`src/rtl/bam_eval_pkg.sv`:
```
// rtl/bam_eval_pkg.sv - shared types and constants for the BAM multiplier error evaluator
//   state_e           : controller FSM states
//   LFSR_TAPS         : Galois feedback mask, x^16+x^14+x^13+x^11+1
//   LFSR_DEFAULT_SEED : reset value and replacement for an all-zero seed
//   DEF_*             : default parameter values for the top level
package bam_eval_pkg;

  typedef enum logic [2:0] {
    ST_IDLE   = 3'd0,
    ST_LOAD   = 3'd1,
    ST_SETTLE = 3'd2,
    ST_SAMPLE = 3'd3,
    ST_DONE   = 3'd4
  } state_e;

  localparam logic [15:0] LFSR_TAPS         = 16'hB400;
  localparam logic [15:0] LFSR_DEFAULT_SEED = 16'hACE1;

  localparam int DEF_WIDTH    = 8;
  localparam int DEF_SAMPLE_W = 20;
  localparam int DEF_SETTLE_W = 8;
  localparam int DEF_ACC_W    = 40;

  // One right shift of the Galois LFSR; taps are applied when the bit shifted out is 1.
  function automatic logic [15:0] lfsr_next(input logic [15:0] cur);
    lfsr_next = cur[0] ? ((cur >> 1) ^ LFSR_TAPS) : (cur >> 1);
  endfunction

endpackage

```
`src/rtl/bam_lfsr16.sv`:
```
// rtl/bam_lfsr16.sv - 16-bit Galois LFSR operand source
//   clk, rst_n : clock, synchronous active-low reset (value returns to the default seed)
//   load, seed : load seed; a zero seed is replaced by the default seed (zero would lock up)
//   step       : advance one step (load has priority)
//   value      : current LFSR state
module bam_lfsr16
  import bam_eval_pkg::*;
(
  input  logic        clk,
  input  logic        rst_n,
  input  logic        load,
  input  logic [15:0] seed,
  input  logic        step,
  output logic [15:0] value
);

  logic [15:0] value_q, value_d;

  always_comb begin
    value_d = value_q;
    if (load) begin
      value_d = (seed == 16'h0000) ? LFSR_DEFAULT_SEED : seed;
    end else if (step) begin
      value_d = lfsr_next(value_q);
    end
  end

  always_ff @(posedge clk) begin
    if (!rst_n) begin
      value_q <= LFSR_DEFAULT_SEED;
    end else begin
      value_q <= value_d;
    end
  end

  assign value = value_q;

endmodule

```
`src/rtl/bam_error_eval_ctrl.sv`:
```
// rtl/bam_error_eval_ctrl.sv - drives an approximate multiplier and accumulates error metrics
//   clk, rst_n                 : clock, synchronous active-low reset
//   start                      : run request, honoured only in IDLE
//   num_samples, settle_cycles : run length and per-sample settle wait, latched at start
//   seed                       : LFSR seed, latched at start
//   mul_a, mul_b, mul_p        : operands to / product from the multiplier under test
//   busy, done                 : run in progress / one-cycle end-of-run pulse
//   err_count, sum_ed_abs,
//   max_ed                     : error metrics of the last run
module bam_error_eval_ctrl
  import bam_eval_pkg::*;
#(
  parameter int WIDTH    = DEF_WIDTH,
  parameter int SAMPLE_W = DEF_SAMPLE_W,
  parameter int SETTLE_W = DEF_SETTLE_W,
  parameter int ACC_W    = DEF_ACC_W
) (
  input  logic                 clk,
  input  logic                 rst_n,
  input  logic                 start,
  input  logic [SAMPLE_W-1:0]  num_samples,
  input  logic [SETTLE_W-1:0]  settle_cycles,
  input  logic [2*WIDTH-1:0]   seed,
  output logic [WIDTH-1:0]     mul_a,
  output logic [WIDTH-1:0]     mul_b,
  input  logic [2*WIDTH-1:0]   mul_p,
  output logic                 busy,
  output logic                 done,
  output logic [SAMPLE_W-1:0]  err_count,
  output logic [ACC_W-1:0]     sum_ed_abs,
  output logic [2*WIDTH-1:0]   max_ed
);

  localparam int PW = 2 * WIDTH;

  state_e              state_q, state_d;
  logic [WIDTH-1:0]    mul_a_q, mul_a_d;
  logic [WIDTH-1:0]    mul_b_q, mul_b_d;
  logic                busy_q, busy_d;
  logic                done_q, done_d;
  logic [SAMPLE_W-1:0] err_q, err_d;
  logic [ACC_W-1:0]    sum_q, sum_d;
  logic [PW-1:0]       max_q, max_d;
  logic [SAMPLE_W-1:0] num_q, num_d;
  logic [SETTLE_W-1:0] settle_q, settle_d;
  logic [SETTLE_W-1:0] cnt_q, cnt_d;
  logic [SAMPLE_W-1:0] samp_q, samp_d;

  logic                lfsr_load, lfsr_step;
  logic [15:0]         lfsr_value;

  logic [PW-1:0]       exact;
  logic [PW-1:0]       ed;
  logic [ACC_W:0]      sum_ext;
  logic [SAMPLE_W-1:0] samp_inc;

  bam_lfsr16 u_lfsr (
    .clk   (clk),
    .rst_n (rst_n),
    .load  (lfsr_load),
    .seed  (16'(seed)),
    .step  (lfsr_step),
    .value (lfsr_value)
  );

  // Reference product and unsigned error distance, both against the registered operands.
  always_comb begin
    exact = PW'(mul_a_q) * PW'(mul_b_q);
    ed    = (exact >= mul_p) ? (exact - mul_p) : (mul_p - exact);
  end

  // One extra bit catches the carry so the accumulator saturates instead of wrapping.
  assign sum_ext  = {1'b0, sum_q} + (ACC_W + 1)'(ed);
  assign samp_inc = samp_q + SAMPLE_W'(1);

  always_comb begin
    state_d   = state_q;
    mul_a_d   = mul_a_q;
    mul_b_d   = mul_b_q;
    err_d     = err_q;
    sum_d     = sum_q;
    max_d     = max_q;
    num_d     = num_q;
    settle_d  = settle_q;
    cnt_d     = cnt_q;
    samp_d    = samp_q;
    lfsr_load = 1'b0;
    lfsr_step = 1'b0;

    case (state_q)
      ST_IDLE: begin
        if (start) begin
          num_d     = num_samples;
          settle_d  = settle_cycles;
          err_d     = '0;
          sum_d     = '0;
          max_d     = '0;
          samp_d    = '0;
          lfsr_load = 1'b1;
          state_d   = (num_samples == '0) ? ST_DONE : ST_LOAD;
        end
      end
      ST_LOAD: begin
        mul_a_d = WIDTH'(lfsr_value[15:8]);
        mul_b_d = WIDTH'(lfsr_value[7:0]);
        cnt_d   = settle_q;
        state_d = (settle_q == '0) ? ST_SAMPLE : ST_SETTLE;
      end
      ST_SETTLE: begin
        // The counter holds the cycles left including this one.
        cnt_d = cnt_q - SETTLE_W'(1);
        if (cnt_q == SETTLE_W'(1)) begin
          state_d = ST_SAMPLE;
        end
      end
      ST_SAMPLE: begin
        if (ed != '0) begin
          err_d = err_q + SAMPLE_W'(1);
        end
        sum_d     = sum_ext[ACC_W] ? '1 : sum_ext[ACC_W-1:0];
        if (ed > max_q) begin
          max_d = ed;
        end
        lfsr_step = 1'b1;
        samp_d    = samp_inc;
        state_d   = (samp_inc == num_q) ? ST_DONE : ST_LOAD;
      end
      ST_DONE: begin
        state_d = ST_IDLE;
      end
      default: begin
        state_d = ST_IDLE;
      end
    endcase
  end

  // Status flags are registered from the next state so they line up with the state itself.
  assign busy_d = (state_d == ST_LOAD) || (state_d == ST_SETTLE) || (state_d == ST_SAMPLE);
  assign done_d = (state_d == ST_DONE);

  always_ff @(posedge clk) begin
    if (!rst_n) begin
      state_q  <= ST_IDLE;
      mul_a_q  <= '0;
      mul_b_q  <= '0;
      busy_q   <= 1'b0;
      done_q   <= 1'b0;
      err_q    <= '0;
      sum_q    <= '0;
      max_q    <= '0;
      num_q    <= '0;
      settle_q <= '0;
      cnt_q    <= '0;
      samp_q   <= '0;
    end else begin
      state_q  <= state_d;
      mul_a_q  <= mul_a_d;
      mul_b_q  <= mul_b_d;
      busy_q   <= busy_d;
      done_q   <= done_d;
      err_q    <= err_d;
      sum_q    <= sum_d;
      max_q    <= max_d;
      num_q    <= num_d;
      settle_q <= settle_d;
      cnt_q    <= cnt_d;
      samp_q   <= samp_d;
    end
  end

  assign mul_a      = mul_a_q;
  assign mul_b      = mul_b_q;
  assign busy       = busy_q;
  assign done       = done_q;
  assign err_count  = err_q;
  assign sum_ed_abs = sum_q;
  assign max_ed     = max_q;

endmodule

```
`config.mk`:
```
export PLATFORM = asap7
export DESIGN_NAME = bam_error_eval_ctrl
export DESIGN_NICKNAME = d
export VERILOG_FILES = /design/src/rtl/bam_eval_pkg.sv /design/src/rtl/bam_lfsr16.sv /design/src/rtl/bam_error_eval_ctrl.sv
export SDC_FILE = /design/constraint.sdc
export NUM_CORES = 1
export LEC_CHECK = 0
export ABC_CLOCK_PERIOD_IN_PS = 5240
export BUFFER_PORTS_ARGS = -buffer_cell BUFx3_ASAP7_75t_R
export CAP_MARGIN = 20
export CORE_MARGIN = 1
export CORE_UTILIZATION = 55
export CORNER = WC
export DETAILED_ROUTE_END_ITERATION = 12
export HOLD_SLACK_MARGIN = 6.0
export PLACE_DENSITY = 0.76
export SLEW_MARGIN = 15
export SYNTH_ARGS = -nofsm -noshare
export SYNTH_HDL_FRONTEND = slang
export SYNTH_SLANG_ARGS = --single-unit
```
`constraint.sdc`:
```
# times in ps, capacitances in fF
create_clock -name clk -period 5240 [get_ports clk]
set_input_delay 1048 -clock clk [delete_from_list [all_inputs] [get_ports clk]]
set_output_delay 1048 -clock clk [all_outputs]
set_load 2 [all_outputs]
```
`asap7_excerpts/config.mk`:
```
# Some lines of asap7/config.mk
# A value set with ?= is a default, which the design's own settings replace.
export DONT_USE_CELLS          = *x1p*_ASAP7* *xp*_ASAP7*
export DONT_USE_CELLS          += SDF* ICG*
export IO_PLACER_H             ?= M4
export IO_PLACER_V             ?= M5
export MIN_ROUTING_LAYER       ?= M2
export MIN_CLK_ROUTING_LAYER   ?= M4
export MAX_ROUTING_LAYER       ?= M7
```
`asap7_excerpts/tech.lef`:
```
# Some lines of asap7/lef/asap7_tech_1x_201209.lef
LAYER M2
  TYPE ROUTING ;
  DIRECTION HORIZONTAL ;
  WIDTH 0.018 ;
  PITCH 0.045 0.036 ;
END M2
LAYER M3
  TYPE ROUTING ;
  DIRECTION VERTICAL ;
  PITCH 0.036 ;
  WIDTH 0.018 ;
END M3
LAYER M4
  TYPE ROUTING ;
  DIRECTION HORIZONTAL ;
  PITCH 0.048 ;
  WIDTH 0.024 ;
END M4
LAYER M5
  TYPE ROUTING ;
  DIRECTION VERTICAL ;
  PITCH 0.048 ;
  WIDTH 0.024 ;
END M5
LAYER M6
  TYPE ROUTING ;
  DIRECTION HORIZONTAL ;
  PITCH 0.064 ;
  WIDTH 0.032 ;
END M6
LAYER M7
  TYPE ROUTING ;
  DIRECTION VERTICAL ;
  PITCH 0.064 ;
  WIDTH 0.032 ;
  TYPE ROUTING ;
  DIRECTION VERTICAL ;
END M7
# Some lines of asap7/lef/asap7sc7p5t_28_R_1x_220121a.lef
SITE asap7sc7p5t
  CLASS CORE ;
  SIZE 0.054 BY 0.270 ;
END asap7sc7p5t
```
`asap7_excerpts/setRC.tcl`:
```
# Some lines of asap7/setRC.tcl
# Resistance in kohm and capacitance in fF, per um of wire. Final timing uses extracted values instead.
set_layer_rc -layer M2 -resistance 4.62311E-02 -capacitance 1.84542E-01
set_layer_rc -layer M3 -resistance 3.63251E-02 -capacitance 1.53955E-01
set_layer_rc -layer M4 -resistance 2.03083E-02 -capacitance 1.89434E-01
set_layer_rc -layer M5 -resistance 1.93005E-02 -capacitance 1.71593E-01
set_layer_rc -layer M6 -resistance 1.18619E-02 -capacitance 1.76146E-01
set_layer_rc -layer M7 -resistance 1.25311E-02 -capacitance 1.47030E-01
set_wire_rc -signal -resistance 3.23151E-02 -capacitance 1.73323E-01
set_wire_rc -clock -resistance 5.13971E-02 -capacitance 1.44549E-01
```
`asap7_excerpts/cells.lib`:
```
/* Excerpt of the cell library that the flow read, with its values unchanged. It holds, for a
   selection of cell families, the type with the most total area after synthesis (run 1). It also
   covers part of the worst setup path after layout (run 1). Some of that path's arcs have their
   delay table, with only the index points near the path's slews and loads. Of an arc's conditions,
   only those that set its delay on the path are kept. Further tables are examples, with their first
   few index points only. Units and nominal conditions, the same in each file, are given once.
   Everything else is left out. */
/* asap7/lib/NLDM/asap7sc7p5t_INVBUF_RVT_SS_nldm_220122.lib.gz */
library (asap7sc7p5t_INVBUF_RVT_SS_nldm_211120) {
  delay_model : table_lookup;
  capacitive_load_unit (1,ff);
  leakage_power_unit : "1pW";
  time_unit : "1ps";
  voltage_unit : "1V";
  nom_temperature : 100;
  nom_voltage : 0.63;
  operating_conditions (PVT_0P63V_100C) {
    process : 1;
    temperature : 100;
    voltage : 0.63;
  }
  lu_table_template (delay_template_7x7_x1) {
    variable_1 : input_net_transition;
    variable_2 : total_output_net_capacitance;
  }
  cell (INVx1_ASAP7_75t_R) {
    area : 0.04374;
    pin (Y) {
      direction : output;
      function : "!A";
      timing () {
        related_pin : "A";
        timing_sense : negative_unate;
        timing_type : combinational;
        cell_rise (delay_template_7x7_x1) {
          index_1 ("10, 20, 40, 80");
          index_2 ("1.44, 2.88, 5.76");
          values ( \
            "16.4251, 25.6911, 44.1006", \
            "20.0288, 29.3156, 47.7034", \
            "26.8262, 36.9058, 55.3468", \
            "36.0015, 49.924, 70.5385" \
          );
        }
      }
    }
    pin (A) {
      direction : input;
      capacitance : 0.578766;
    }
  }
}
/* asap7/lib/NLDM/asap7sc7p5t_OA_RVT_SS_nldm_211120.lib.gz */
library (asap7sc7p5t_OA_RVT_SS_nldm_211120) {
  lu_table_template (delay_template_7x7_x1) {
    variable_1 : input_net_transition;
    variable_2 : total_output_net_capacitance;
  }
  cell (OA21x2_ASAP7_75t_R) {
    area : 0.10206;
    leakage_power () {
      value : 2495.68;
    }
    pin (Y) {
      direction : output;
      function : "(A1 * B) + (A2 * B)";
      timing () {
        related_pin : "B";
        timing_sense : positive_unate;
        timing_type : combinational;
        when : "(A1 * !A2)";
        cell_fall (delay_template_7x7_x1) {
          index_1 ("10, 20");
          index_2 ("1.44, 2.88, 5.76, 11.52");
          values ( \
            "26.643, 31.1295, 38.8608, 53.213", \
            "30.3804, 34.8714, 42.6134, 56.975" \
          );
        }
      }
    }
    pin (A1) {
      direction : input;
      capacitance : 0.513005;
    }
    pin (A2) {
      direction : input;
      capacitance : 0.542924;
    }
    pin (B) {
      direction : input;
      capacitance : 0.531608;
    }
  }
}
/* asap7/lib/NLDM/asap7sc7p5t_SEQ_RVT_SS_nldm_220123.lib */
library (asap7sc7p5t_SEQ_RVT_SS_nldm_220123) {
  power_lut_template (passive_power_template_7x1) {
    variable_1 : input_transition_time;
  }
  cell (DFFHQNx1_ASAP7_75t_R) {
    area : 0.2916;
    leakage_power () {
      value : 3148.24;
    }
    pin (QN) {
      direction : output;
      function : "IQN";
    }
    pin (CLK) {
      direction : input;
      capacitance : 0.446638;
      internal_power () {
        when : "(!D * !QN)";
        fall_power (passive_power_template_7x1) {
          index_1 ("5, 10");
          values ( \
            "0.451302, 0.449199" \
          );
        }
      }
    }
    pin (D) {
      direction : input;
      capacitance : 0.524726;
    }
    ff (IQN,IQNN) {
      clocked_on : "CLK";
      next_state : "!D";
    }
  }
}
/* asap7/lib/NLDM/asap7sc7p5t_SIMPLE_RVT_SS_nldm_211120.lib.gz */
library (asap7sc7p5t_SIMPLE_RVT_SS_nldm_211120) {
  lu_table_template (delay_template_7x7_x1) {
    variable_1 : input_net_transition;
    variable_2 : total_output_net_capacitance;
  }
  power_lut_template (power_template_7x7_x1) {
    variable_1 : input_transition_time;
    variable_2 : total_output_net_capacitance;
  }
  cell (AND2x2_ASAP7_75t_R) {
    area : 0.08748;
    pin (Y) {
      direction : output;
      function : "(A * B)";
      timing () {
        related_pin : "B";
        timing_sense : positive_unate;
        timing_type : combinational;
        cell_fall (delay_template_7x7_x1) {
          index_1 ("80, 160");
          index_2 ("1.44, 2.88");
          values ( \
            "52.0512, 57.0897", \
            "67.3305, 72.7524" \
          );
        }
      }
    }
    pin (A) {
      direction : input;
      capacitance : 0.447496;
    }
    pin (B) {
      direction : input;
      capacitance : 0.490388;
    }
  }
  cell (MAJx2_ASAP7_75t_R) {
    area : 0.13122;
    pin (Y) {
      direction : output;
      function : "(A * B) + (A * C) + (B * C)";
      timing () {
        related_pin : "C";
        timing_sense : positive_unate;
        timing_type : combinational;
        when : "(!A * B)";
        cell_fall (delay_template_7x7_x1) {
          index_1 ("10, 20");
          index_2 ("1.44, 2.88, 5.76");
          values ( \
            "42.5983, 48.054, 56.9269", \
            "45.5792, 51.0205, 59.9099" \
          );
        }
      }
    }
    pin (A) {
      direction : input;
      capacitance : 0.55588;
    }
    pin (B) {
      direction : input;
      capacitance : 1.04623;
    }
    pin (C) {
      direction : input;
      capacitance : 0.882621;
    }
  }
  cell (OR4x1_ASAP7_75t_R) {
    area : 0.10206;
    pin (Y) {
      direction : output;
      function : "(A) + (B) + (C) + (D)";
      timing () {
        related_pin : "A";
        timing_sense : positive_unate;
        timing_type : combinational;
        cell_fall (delay_template_7x7_x1) {
          index_1 ("20, 40, 80");
          index_2 ("0.72, 1.44, 2.88");
          values ( \
            "52.3696, 58.6737, 68.78", \
            "57.2389, 63.5329, 73.6193", \
            "67.2633, 73.7112, 83.9587" \
          );
        }
      }
    }
    pin (A) {
      direction : input;
      capacitance : 0.553988;
    }
    pin (B) {
      direction : input;
      capacitance : 0.50988;
    }
    pin (C) {
      direction : input;
      capacitance : 0.505853;
    }
    pin (D) {
      direction : input;
      capacitance : 0.524946;
    }
  }
  cell (XNOR2x2_ASAP7_75t_R) {
    area : 0.16038;
    leakage_power () {
      value : 3279.96;
    }
    pin (Y) {
      direction : output;
      function : "(A * B) + (!A * !B)";
      internal_power () {
        related_pin : "B";
        when : "!A";
        rise_power (power_template_7x7_x1) {
          index_1 ("5, 10");
          index_2 ("1.44, 2.88");
          values ( \
            "0.379542, 0.384957", \
            "0.376069, 0.38137" \
          );
        }
      }
    }
    pin (A) {
      direction : input;
      capacitance : 0.902191;
    }
    pin (B) {
      direction : input;
      capacitance : 0.858791;
    }
  }
}
```
# Cells and area after synthesis (run 1), for the excerpt's cell types
synth_cell_usage:
  columns: ["cell_type", "n", "total_area_um2"]
  rows:
  - ["DFFHQNx1", 168, 48.989]
  - ["XNOR2x2", 92, 14.755]
  - ["OA21x2", 142, 14.493]
  - ["INVx1", 227, 9.929]
  - ["AND2x2", 81, 7.086]
  - ["MAJx2", 42, 5.511]
  - ["OR4x1", 40, 4.082]
  - ["types not in the excerpt (39)", 1168, 122.414]
  - ["all cells", 1960, 227.258]

# Cell delays on the worst setup path of the routed design (run 1)
# Extracted parasitics: loads include the wires, and delays are computed at the effective capacitance, not at the whole load.
layout_path_start:
  kind: "input port to flip-flop"
  port_arrival_ps: 1048.0
layout_path_arcs:
  columns: ["cell_type", "pins", "edges", "input_wire_delay_ps", "input_slew_ps", "fanout", "output_load_fF", "cell_delay_ps", "t_out_ps"]
  rows:
  - ["BUFx3", "A -> Y", "fall -> fall", 0.0, 0.1, 2, 2.63, 25.8, 1073.8]
  - ["OR3x1", "C -> Y", "fall -> fall", 0.5, 16.7, 3, 2.17, 55.7, 1130.0]
  - ["INVx1", "A -> Y", "fall -> rise", 0.1, 37.1, 1, 1.50, 26.2, 1156.4]
  - ["FAx1", "CI -> CON", "rise -> fall", 0.1, 31.2, 2, 1.35, 34.4, 1190.9]
  - ["INVx1", "A -> Y", "fall -> rise", 0.1, 46.8, 1, 1.47, 28.6, 1219.6]
  - ["FAx1", "CI -> CON", "rise -> fall", 0.1, 33.5, 3, 2.11, 41.9, 1261.5]
  - ["OR2x2", "B -> Y", "fall -> fall", 0.1, 62.8, 1, 0.99, 49.0, 1310.6]
  - ["MAJx2", "C -> Y", "fall -> fall", 0.1, 16.5, 1, 0.62, 41.4, 1352.2]
  - ["OA31x2", "B1 -> Y", "fall -> fall", 0.1, 15.9, 2, 1.95, 46.4, 1398.6]
  - ["AOI21x1", "A2 -> Y", "fall -> rise", 0.1, 23.2, 3, 3.23, 35.5, 1434.2]
  - ["AO211x2", "C -> Y", "rise -> rise", 0.5, 57.5, 2, 2.02, 50.3, 1485.0]
  - ["AO211x2", "A2 -> Y", "rise -> rise", 0.2, 25.5, 3, 2.74, 48.8, 1534.1]
  - ["AO211x2", "A1 -> Y", "rise -> rise", 0.3, 29.9, 3, 2.89, 52.7, 1587.1]
  - ["NAND3x1", "B -> Y", "rise -> fall", 0.2, 31.2, 1, 0.50, 16.9, 1604.2]
  - ["AO221x1", "B2 -> Y", "fall -> fall", 0.0, 25.1, 2, 2.28, 57.6, 1661.8]
  - ["NAND2x1", "B -> Y", "fall -> rise", 0.4, 37.3, 6, 5.30, 53.7, 1715.9]
  - ["XNOR2x2", "B -> Y", "rise -> fall", 0.3, 92.6, 3, 2.36, 74.4, 1790.7]
  - ["OR4x1", "A -> Y", "fall -> fall", 0.2, 24.2, 1, 0.55, 51.9, 1842.7]
  - ["OA211x2", "C -> Y", "fall -> fall", 0.1, 20.2, 1, 0.58, 56.6, 1899.4]
  - ["OA21x2", "B -> Y", "fall -> fall", 0.0, 19.9, 4, 3.66, 36.8, 1936.2]
  - ["OAI21x1", "A1 -> Y", "fall -> rise", 0.4, 29.6, 19, 13.85, 104.4, 2041.0]
  - ["NAND2x1", "A -> Y", "rise -> fall", 3.3, 213.4, 12, 13.12, 114.1, 2158.4]
  - ["AND2x2", "B -> Y", "fall -> fall", 3.5, 158.3, 2, 1.76, 68.2, 2230.1]
  - ["AOI211x1", "A1 -> Y", "fall -> rise", 0.1, 22.8, 1, 0.79, 24.4, 2254.5]
layout_capture:
  arrival_time_ps: 2254.6
  t_required_ps: 5337.1
  slack_ps: 3082.4

==> key figures, run 1 <==
Status
  • Status: completed

Layout
  • Post-Layout Cell Count: about 2,100
  • Share of cells above drive strength 1: between 30% and 40%
  • Finished Cell Area: around 240 µm²
  • P&R area growth vs syn: 5.60%
  • N_diodes: 0
  • Nets@finish: approximately 2,100

Route
  • Routed Antenna Nets: 0
  • M2 wire length: just under 2 mm
  • Pre-antenna DRT Iters: 4
  • Avg Vias per Cell: 8.04
  • M4 wire length: roughly 470 µm
  • Wire per inst: 2.31 µm
  • Via count: about 17,000
  • Initial detailed-routing violation count: about 460
  • DRC: 0
  • DR top layer: M5
  • DRT Wirelength: 4.95 mm
  • M3 Wirelength: roughly 2.4 mm

Place
  • Final Wtd Congestion: 0.583
  • Area after DPL: 234 µm²
  • Inst Count DP: 2,113
  • DPL Wire Length: around 3.8 mm
  • PortBufs: 156

Critical path
  • CP peak stage delay: about 110 ps
  • CP required: 5337 ps
  • Worst-path fanout max: 19
  • Worst setup SP type: input pin
  • Crit-path slowest cell: NAND2x1
  • Flop-to-flop setup slack: 3246 ps
  • Most used cell, CP: AO211x2
  • CP endpoint kind: flip-flop
  • Reg-to-reg endpoint: sum_ed_abs[12]
  • WP data arrival: roughly 2300 ps
  • Reg2Reg Launch Point: mul_b[0]
  • Worst r2r path cells: 30
  • WS Path Type: in2reg
  • Cell Chain, Critical Path: BUFx3 > OR3x1 > INVx1 > FAx1 > INVx1 > FAx1 > OR2x2 > MAJx2 > OA31x2 > AOI21x1 > AO211x2 > AO211x2 > AO211x2 > NAND3x1 > AO221x1 > NAND2x1 > XNOR2x2 > OR4x1 > OA211x2 > OA21x2 > OAI21x1 > NAND2x1 > AND2x2 > AOI211x1

Die
  • Core Area: 405 µm²
  • Core Rows: 74
  • Die X: 22.3 µm
  • Die area: around 500 µm²
  • Initial core utilization: 56.2%
  • Die Ht: 22.3 µm
  • # IOs: 157

Synth
  • Synth Register Bits: approximately 170
  • Main synth FF type: DFFHQNx1
  • Register area share after synthesis: 21.6%
  • Synth cell types: 46
  • Main area contributors after synthesis: DFFHQNx1 (22%), XNOR2x2 (6.5%), OA21x2 (6.4%)
  • Yosys warning total: 1
  • Cell area after synthesis: 227 µm²
  • Syn nets: 2,063
  • Biggest area consumer among synthesized cells: DFFHQNx1
  • Post-synth ARST share: 0%
  • Average size of a mapped cell: 0.116 µm²
  • Post-synthesis cell count: 1,960
  • Yosys top cell area share: between 20 and 25%

Clocking
  • CTS sink cnt: 168
  • Skew-Pair Late Insertion Delay: 137 ps
  • Post-CTS Hold Fix Bufs: 0
  • Clk root buf: BUFx4
  • CTS tree: done
  • # H-tree levels: 4
  • CTS resizes: 0
  • Setup Buffers After CTS: 0
  • CTS Buf Count: 17
  • Clock slew at reported path FFs: approximately 25 ps
  • CTS Buffer Depth: 2

Timing
  • Slew Limit Fails: 0
  • Final period util: 41.2%
  • RSZ-0062 raised after global routing: false
  • Clk_skew: between 10 and 15 ps
  • Highest clock rate: 0.463 GHz
  • Normalized max-slew margin: about a quarter
  • Setup TNS Final: 0 ps
  • Worst Tran Pin Value: 246 ps
  • Hold WS: between 100 and 150 ps
  • Final Hold Viols: 0
  • Final min period: approximately 2200 ps
  • Final setup fails: 0

Hold path
  • Hold path start: sum_ed_abs[39]
  • Hold Path Class: reg2reg
  • Hold Path End: sum_ed_abs[39]
  • Hold Path Stages: 2

Global routing
  • Global route overflow: 0
  • Largest net degree at the start of global routing: 57
  • Vias in the first global route: 15,594
  • Total track usage: 11.9%
  • First-pass GRT wire length: 7.85 mm

Power
  • PD cells: 441 mW/mm²
  • Worst-case vdd ir drop: approximately 0.24 mV
  • Leakage: 3.24 µW

Job
  • Max-Cap Viols: 0
[sequential cells by signal, summed over array words and instances (netlist names)]
signal        flops
sum_ed_abs       40
mul_b             8
cnt_q             8
u_lfsr.value     16
max_ed           16
err_count        20
samp_q           20
num_q            20
mul_a             8
settle_q          8
state_q           3
busy              1
[area by class of cell]
cell class	instances	area, µm²
clock inverters	8	1.27
repair buffers	168	14.6
flip-flops and latches	168	49.0
fillers	2166	165
well taps	148	4.32
inverters	228	10.0
clock buffers	24	4.87
multi-input cells	1401	156
[how the worst max path moves through the flow]
| stage | depth (start not counted) | from | to | slack, ps |
|---|---|---|---|---|
| finish | 24 | mul_p[0] | sum_ed_abs[12] | 3082 |
| global route | 24 | mul_p[0] | sum_ed_abs[12] | 3055 |
| CTS | 24 | mul_p[0] | sum_ed_abs[12] | 3095 |
| detailed placement | 24 | mul_p[0] | sum_ed_abs[12] | 2960 |
| global placement | 24 | mul_p[0] | sum_ed_abs[12] | 2983 |
| floorplan | 25 | mul_p[0] | sum_ed_abs[8] | 3132 |
[cell families after synthesis]
kind of cell,count (synthesis),share of synthesized area (%)
xor+xnor,122,8.62
simple gates,669,27.2
fa+ha+maj,82,6.02
compound gates,528,26.8
flops,168,21.6
buf+inv,391,9.84
[report_power, final]
group          switching [µW]  internal, µW
clock                    12.4          16.0
sequential               2.66          32.4
combinational            20.1          19.1
total                    35.2          67.5
[routing by layer]
metal	global-route usage, %	vias up
M1	-	6673
M2	28.1	9467
M3	24.0	974
M4	3.01	123
M5	2.79	0
M6	0	0
M7	0	-
[layout by cell type, fill, tap and decap left out, types with 27 or more instances in the layout]
cell type | netlist | final
INVx1 | 227 | 226
OR4x1 | 40 | 40
OR3x1 | 77 | 77
AND3x1 | 89 | 89
OR2x2 | 51 | 51
XOR2x2 | 28 | 28
OAI21x1 | 27 | 27
OA211x2 | 99 | 99
AOI21x1 | 51 | 51
AO21x1 | 111 | 111
AND4x1 | 33 | 33
FAx1 | 40 | 40
MAJx2 | 42 | 42
AND2x2 | 81 | 81
NOR2x1 | 135 | 135
DFFHQNx1 | 168 | 168
XNOR2x2 | 92 | 92
BUFx3 | 13 | 156
NAND2x1 | 120 | 120
OA21x2 | 142 | 142
[critical path: cells and delay by family]
family / cells / cell delay, ps
AOI/OAI and AO/OA: 10 / 514
buffers and inverters: 3 / 81
and+or+nand+nor: 7 / 409
xor gates and xnor gates: 1 / 74
adders and majority gates: 3 / 118
[cell usage after synthesis (all sizes together), types with 33 or more instances]
| cell type | instances |
|---|---|
| INV | 228 |
| MAJ | 42 |
| OR4 | 40 |
| AO21 | 112 |
| OA21 | 142 |
| NAND2 | 120 |
| OR2 | 51 |
| NOR2 | 135 |
| XNOR2 | 94 |
| AOI21 | 51 |
| FA | 40 |
| DFFHQN | 168 |
| BUF | 163 |
| AND2 | 81 |
| OR3 | 78 |
| OA211 | 99 |
| AND4 | 33 |
| AND3 | 89 |
[metrics by stage]
step | worst slack, ps | total power (µW) | utilization [%]
final | 3082 | 106 | 59.3
after CTS | 3095 | 106 | 59.3
after floorplan | 3132 | 74.1 | -
after detailed placement | 2960 | 78.2 | 57.8
after global routing | 3055 | 109 | 59.3
after global placement | 2983 | 77.8 | 57.8
No activity file was read; power rests on OpenSTA's default activity.
==> run 2: changes to the inputs <==
--- a/config.mk
+++ b/config.mk
@@ -5,7 +5,8 @@
 export SDC_FILE = /design/constraint.sdc
 export NUM_CORES = 1
 export LEC_CHECK = 0
-export ABC_CLOCK_PERIOD_IN_PS = 5240
+export ABC_AREA = 1
+export ABC_CLOCK_PERIOD_IN_PS = 2160
 export BUFFER_PORTS_ARGS = -buffer_cell BUFx3_ASAP7_75t_R
 export CAP_MARGIN = 20
 export CORE_MARGIN = 1
==> constraint.sdc (replaced) <==
# times in ps, capacitances in fF
create_clock -name clk -period 2160 [get_ports clk]
set_input_delay 432 -clock clk [delete_from_list [all_inputs] [get_ports clk]]
set_output_delay 432 -clock clk [all_outputs]
set_load 2 [all_outputs]
==> run 2 against run 1 <==
  * Setup slack worse by 2900 ps
  * Sequential cell count unchanged
  * Synthesized cell count rose by 10%
  * Critical endpoint is now max_ed[15]
==> key figures, run 2 <==
Critical path
  • CP required: 2262 ps (-3075 ps)
  • Worst-path fanout max: 11 (-8)
  • CP top delay family: simple AND/OR/NAND/NOR gates
  • Worst setup SP type: flip-flop
  • WS Path Type: reg2reg
  • Crit-path slowest cell: FAx1
  • CP peak stage delay: 182 ps (+68 ps)
  • Most used cell, CP: NAND2x1
  • WP data arrival: 2041 ps (-214 ps)
  • Worst path bufs/invs: 7 (+4)
  • CP endpoint kind: flip-flop

Timing
  • Highest clock rate: 0.516 GHz
  • RSZ-0062 raised after global routing: false
  • Setup TNS Final: 0 ps (unchanged)
  • Final Hold Viols: 0 (unchanged)
  • Slew Limit Fails: 0 (unchanged)
  • Final min period: 1939 ps
  • Normalized max-slew margin: 19.0% (-4.2 points)
  • Final period util: around nine tenths
  • Worst Tran Pin Value: 259 ps (+13.5 ps)
  • Clk_skew: 10.4 ps (-0.552 ps)
  • Final setup fails: 0 (unchanged)

Route
  • Routed Antenna Nets: 0 (unchanged)
  • Avg Vias per Cell: 7.41 (-7.8%)
  • Wire per inst: 2.11 µm (-8.5%)
  • Pre-antenna DRT Iters: 4 (unchanged)
  • DRC: 0 (unchanged)
  • Via count: 17,976 (+4.3%)
  • DRT Wirelength: 5.12 mm (+3.4%)
  • Initial detailed-routing violation count: 310 (-33%)

Global routing
  • M2 usage: 26.8% (-1.4 points)
  • GRT M3 Usage: 25.0% (+1.1 points)
  • Largest net degree at the start of global routing: 74 (+30%)
  • M4 Usage GRT: 3.12% (+0.11 points)
  • Global route overflow: 0 (unchanged)
  • GRT busiest layer: M2
  • Vias in the first global route: 16,874 (+8.2%)
  • Total track usage: 11.9% (about the same)
  • First-pass GRT wire length: 8.30 mm (+5.8%)

Clocking
  • # H-tree levels: 4 (unchanged)
  • CTS Buf Count: 17 (unchanged)
  • CTS sink cnt: 168 (unchanged)
  • CTS tree: done
  • CTS Buffer Depth: 2 (unchanged)
  • Clk root buf: BUFx4
  • CTS resizes: 0 (unchanged)
  • Setup Buffers After CTS: 0 (unchanged)
  • Skew-Pair Late Insertion Delay: 135 ps (-2 ps)
  • Post-CTS Hold Fix Bufs: 0 (unchanged)
  • Clock slew at reported path FFs: 26 ps (about the same)

Status
  • Status: completed

Place
  • PortBufs: 156 (unchanged)
  • DPL Wire Length: 4.14 mm (+7.9%)
  • Final Wtd Congestion: 0.597 (+2.4%)

Synth
  • Yosys top cell area share: 20.2% (-1.4 points)
  • Syn nets: 2,266 (+9.8%)
  • Synth cell types: 46 (unchanged)
  • Biggest area consumer among synthesized cells: DFFHQNx1
  • Post-synth ARST share: 0% (unchanged)
  • Cell area after synthesis: 243 µm² (+6.9%)
  • Synth Register Bits: 168 (unchanged)
  • Post-synthesis cell count: 2,163 (+10%)
  • Main synth FF type: DFFHQNx1
  • Post-synth top cells: INVx1 (368), AOI21x1 (229), NOR2x1 (229), NAND2x1 (210), OAI21x1 (172)
  • Average size of a mapped cell: 0.112 µm² (-3.2%)
  • Register area share after synthesis: 20.2% (-1.4 points)
  • Yosys warning total: 1 (unchanged)
  • Most frequent cell after synthesis: INVx1
  • Main area contributors after synthesis: DFFHQNx1 (20%), AOI21x1 (11%), OAI21x1 (8.3%)

Layout
  • Max reg flops: 40 (unchanged)
  • P&R area growth vs syn: 7.85%
  • Fill cells: 2,353 (+8.6%)
  • Post-layout util: 60.1% (+0.82 points)
  • Nets@finish: 2,362 (+13%)
  • Most common cell after layout, fill and taps aside: INVx1
  • N_diodes: 0 (unchanged)
  • Most frequent cells in the layout: INVx1 (365), NOR2x1 (229), AOI21x1 (229)
  • Share of cells above drive strength 1: 24.1% (-14 points)

Die
  • Die area: 530 µm² (+6.2%)
  • Core Area: 436 µm² (+7.7%)
  • Initial core utilization: 55.8% (-0.42 points)
  • # IOs: 157 (unchanged)
  • Die Ht: 23.0 µm (+3.1%)
  • Core Rows: 77 (+4.1%)
  • Die X: 23.0 µm (+3.1%)

Power
  • Clock network fraction of total power: 29.7% (+2.8 points)
  • Sw Share: 36.3% (+3.0 points)
  • Combinational Power Share: 39.1% (-0.5 points)
  • Sequential power share: 31.2% (-2.3 points)
  • Net Switching: 99.3 µW (+180%)
  • Worst-case vdd ir drop: 0.447 mV (+88%)
  • Leakage: 3.42 µW (+5.5%)
  • PD cells: 1050 mW/mm² (+140%)
  • Internal power: 171 µW (+150%)

Job
  • Max-Cap Viols: 0 (unchanged)

Hold path
  • Hold Path Class: reg2reg
-- run 2: changes by cell type after synthesis, sizes merged, moves of 60 or more --
| cell | delta |
|---|---|
| AOI21 | +178 |
| INV | +150 |
| OAI21 | +145 |
| NAND2 | +115 |
| NOR2 | +102 |
| OA211 | -90 |
| XNOR2 | -87 |
| XOR2 | +85 |
| OA21 | -83 |
| BUF | -66 |
| OR3 | -60 |
-- run 2: path summary, 6_finish.rpt --
check / from / end / slack [ps] / cells after the start
max reg2reg: mul_a[2] / max_ed[15] / 221 / 33
max: mul_a[2] / max_ed[15] / 221 / 33
min: num_q[8] / num_q[8] / 83 / 1
min reg2reg: num_q[8] / num_q[8] / 83 / 1
-- run 2: cell families (layout without fill, tap and decap cells) --
group           Yosys count  after routing  synth area share (%)
compound gates          618            618                  28.6
xor+xnor                120            120                  7.94
fa+ha+maj                44             44                  3.58
buf+inv                 475            584                  10.4
flops                   168            168                  20.2
simple gates            738            738                  29.3
-- run 2: metal layers --
metal	vias to the layer above	wire (µm)
M3	964	2630
M2	9821	1860
M7	-	0
M4	122	504
M1	7069	-
M5	0	127
M6	0	0
-- run 2: power by group through the flow --
stage	clock, µW	combinational (µW)	sequential (µW)
final	81.3	107	85.5
after global routing	84.6	112	85.7
after CTS	81.8	106	85.4
after detailed placement	0	105	88.0
after global placement	0	104	87.9
after floorplan	0	97.5	84.4
-- run 2: final cells by class --
type	count	area (µm²)	share of cell area [%]
clock buffer	26	6.34	2.42
clock inverter	6	0.831	0.317
inverter	378	16.9	6.44
multi-input combinational	1520	169	64.4
sequential	168	49.0	18.7
tap	154	4.49	1.71
timing repair buffer	174	15.8	6.05
-- run 2: stage by stage --
stage | hold WS [ps] | area [µm²] | std cells | worst slack, ps | power, µW
finish | 82.7 | 262 | 2426 | 221 | 274
detailed placement | 83.3 | 254 | 2390 | 232 | 193
global route | 86.1 | 262 | 2426 | 128 | 283
CTS | 83.6 | 261 | 2422 | 221 | 273
floorplan | 80.8 | 243 | 2163 | 549 | 182
global placement | 83.2 | 254 | 2390 | 277 | 192
==> run 3: changes to the inputs <==
--- a/config.mk
+++ b/config.mk
@@ -12,9 +12,11 @@
 export CORE_MARGIN = 1
 export CORE_UTILIZATION = 55
 export CORNER = WC
+export CTS_BUF_LIST = BUFx4_ASAP7_75t_R
 export DETAILED_ROUTE_END_ITERATION = 12
 export HOLD_SLACK_MARGIN = 6.0
-export PLACE_DENSITY = 0.76
+export PLACE_DENSITY = 0.79
+export SKIP_LAST_GASP = 1
 export SLEW_MARGIN = 15
 export SYNTH_ARGS = -nofsm -noshare
 export SYNTH_HDL_FRONTEND = slang
==> run 3 against run 2 <==
  * Clock power is 47% lower
  * Hold slack worse by 0.18 ps
  * Clock skew up 3.6 ps
  * Sequential power shrank 0.8%
  * Fmax shrank 1.6%
  * Die area stayed put
  * Cell count is essentially flat
==> key figures, run 3 (synthesis results as in run 2) <==
Route
  • Pre-antenna DRT Iters: 4 (unchanged)
  • M4 wire length: 507 µm (+0.60%)
  • DRC: 0 (unchanged)
  • Wire per inst: 2.11 µm (about the same)
  • Routed Antenna Nets: 0 (unchanged)
  • M2 wire length: 1.87 mm (+0.43%)
  • DRT Wirelength: 5.12 mm (-0.12%)
  • Initial detailed-routing violation count: 290 (-6.5%)
  • M3 Wirelength: 2.63 mm (+0.23%)
  • Avg Vias per Cell: 7.40 (-0.16%)
  • Via count: 17,933 (-0.24%)

Global routing
  • Largest net degree at the start of global routing: 74 (unchanged)
  • GRT M3 Usage: 25.0% (-0.062 points)
  • First-pass GRT wire length: 8.26 mm (-0.54%)
  • M2 usage: 27.1% (+0.35 points)
  • GRT busiest layer: M2
  • Vias in the first global route: 16,885 (+0.065%)
  • M4 Usage GRT: 2.78% (-0.34 points)
  • Global route overflow: 0 (unchanged)
  • Total track usage: 11.8% (-0.13 points)

Layout
  • P&R area growth vs syn: 6.05%
  • Nets@finish: 2,360 (-0.085%)
  • Most common cell after layout, fill and taps aside: INVx1
  • Share of cells above drive strength 1: 24.1% (-0.067 points)
  • Post-layout util: 59.1% (-1.0 points)
  • Max reg flops: 40 (unchanged)
  • N_diodes: 0 (unchanged)
  • Most frequent cells in the layout: INVx1 (365), NOR2x1 (229), AOI21x1 (229)

Place
  • Final Wtd Congestion: 0.592 (-0.82%)
  • DPL Wire Length: 4.15 mm (+0.27%)
  • PortBufs: 156 (unchanged)

Timing
  • Normalized max-slew margin: 16.3% (-2.8 points)
  • Highest clock rate: 0.508 GHz (-1.6%)
  • Setup TNS Final: 0 ps (unchanged)
  • Final period util: 91.2% (+1.4 points)
  • Final Hold Viols: 0 (unchanged)
  • Worst Tran Pin Value: 268 ps (+8.88 ps)
  • Final setup fails: 0 (unchanged)
  • Slew Limit Fails: 0 (unchanged)
  • RSZ-0062 raised after global routing: false
  • Clk_skew: 14.1 ps (+3.61 ps)
  • Final min period: 1970 ps (+30.7 ps)

Clocking
  • # H-tree levels: 4 (unchanged)
  • Clock slew at reported path FFs: 43 ps (+16 ps)
  • CTS resizes: 0 (unchanged)
  • Post-CTS Hold Fix Bufs: 0 (unchanged)
  • Setup Buffers After CTS: 0 (unchanged)
  • CTS Buf Count: 17 (unchanged)
  • Clk root buf: BUFx4
  • Skew-Pair Late Insertion Delay: 126 ps (-9 ps)
  • CTS tree: done
  • CTS Buffer Depth: 2 (unchanged)
  • CTS sink cnt: 168 (unchanged)

Critical path
  • CP endpoint kind: flip-flop
  • Most used cell, CP: INVx1
  • CP required: 2251 ps (-11 ps)
  • WP data arrival: 2061 ps (+20 ps)
  • Worst setup SP type: flip-flop
  • Worst-path fanout max: 12 (+1)
  • Crit-path slowest cell: DFFHQNx1
  • CP peak stage delay: 155 ps (-27 ps)
  • WS Path Type: reg2reg

Die
  • Die X: 23.0 µm (unchanged)
  • Die area: 530 µm² (unchanged)
  • Core Rows: 77 (unchanged)
  • Initial core utilization: 55.8% (unchanged)
  • Die Ht: 23.0 µm (unchanged)
  • Core Area: 436 µm² (unchanged)
  • # IOs: 157 (unchanged)

Power
  • Worst-case vdd ir drop: 0.403 mV (-9.8%)
  • Leakage: 3.31 µW (-3.0%)
  • PD cells: 910 mW/mm² (-13%)

Status
  • Status: completed

Hold path
  • Hold Path Class: reg2reg

Job
  • Max-Cap Viols: 0 (unchanged)
[run 3: cell count changes in the layout (fill, tap and decap cells not counted), sizes merged]
cell	change
INV	+8
BUF	-10
[run 3: stage by stage]
| step | power, µW | hold WS [ps] | cells | area, µm² | setup WS (ps) |
|---|---|---|---|---|---|
| after CTS | 234 | 83.4 | 2420 | 257 | 193 |
| after detailed placement | 193 | 83.6 | 2388 | 254 | 201 |
| after global routing | 243 | 86.2 | 2424 | 258 | 96.4 |
| final | 234 | 82.5 | 2424 | 258 | 190 |
| after global placement | 192 | 82.7 | 2388 | 254 | 245 |
| after floorplan | 182 | 80.8 | 2163 | 243 | 549 |
[run 3: report_power, final]
group	internal, µW	switching [µW]
Sequential	78.3	6.03
Combinational	40.4	63.2
Clock	14.5	28.7
[run 3: final cells by class]
type	count	area [µm²]
clock buffers	18	1.84
fillers	2353	178
flip-flops and latches	168	49.0
inverters	378	16.9
clock inverters	14	1.47
repair buffers	172	15.3
multi-input cells	1520	169
well taps	154	4.49
[run 3: metal layers]
metal,vias to the layer above,share of wire (%)
M1,7066,-
M6,0,0.020
M2,9719,37
M3,1033,51
M5,2,2.0
M7,-,0
M4,113,9.9
[run 3: worst max-delay path, delay by kind of cell (launching register included)]
family,cells,cell delay [ps]
AND/OR/NAND/NOR,12,455
buffers and inverters,10,486
AO/OA/AOI/OAI,10,412
adder cells (fa/ha/maj),5,419
flip-flops,1,155
[run 3: path summary, 6_finish.rpt]
| check | start | endpoint | slack, ps | cells past startpoint |
|---|---|---|---|---|
| worst max-delay path | mul_a[2] | max_ed[15] | 190 | 37 |
| worst max register to register | mul_a[2] | max_ed[15] | 190 | 37 |
| worst min register to register | num_q[13] | num_q[13] | 82 | 1 |
| worst min-delay path | num_q[13] | num_q[13] | 82 | 1 |
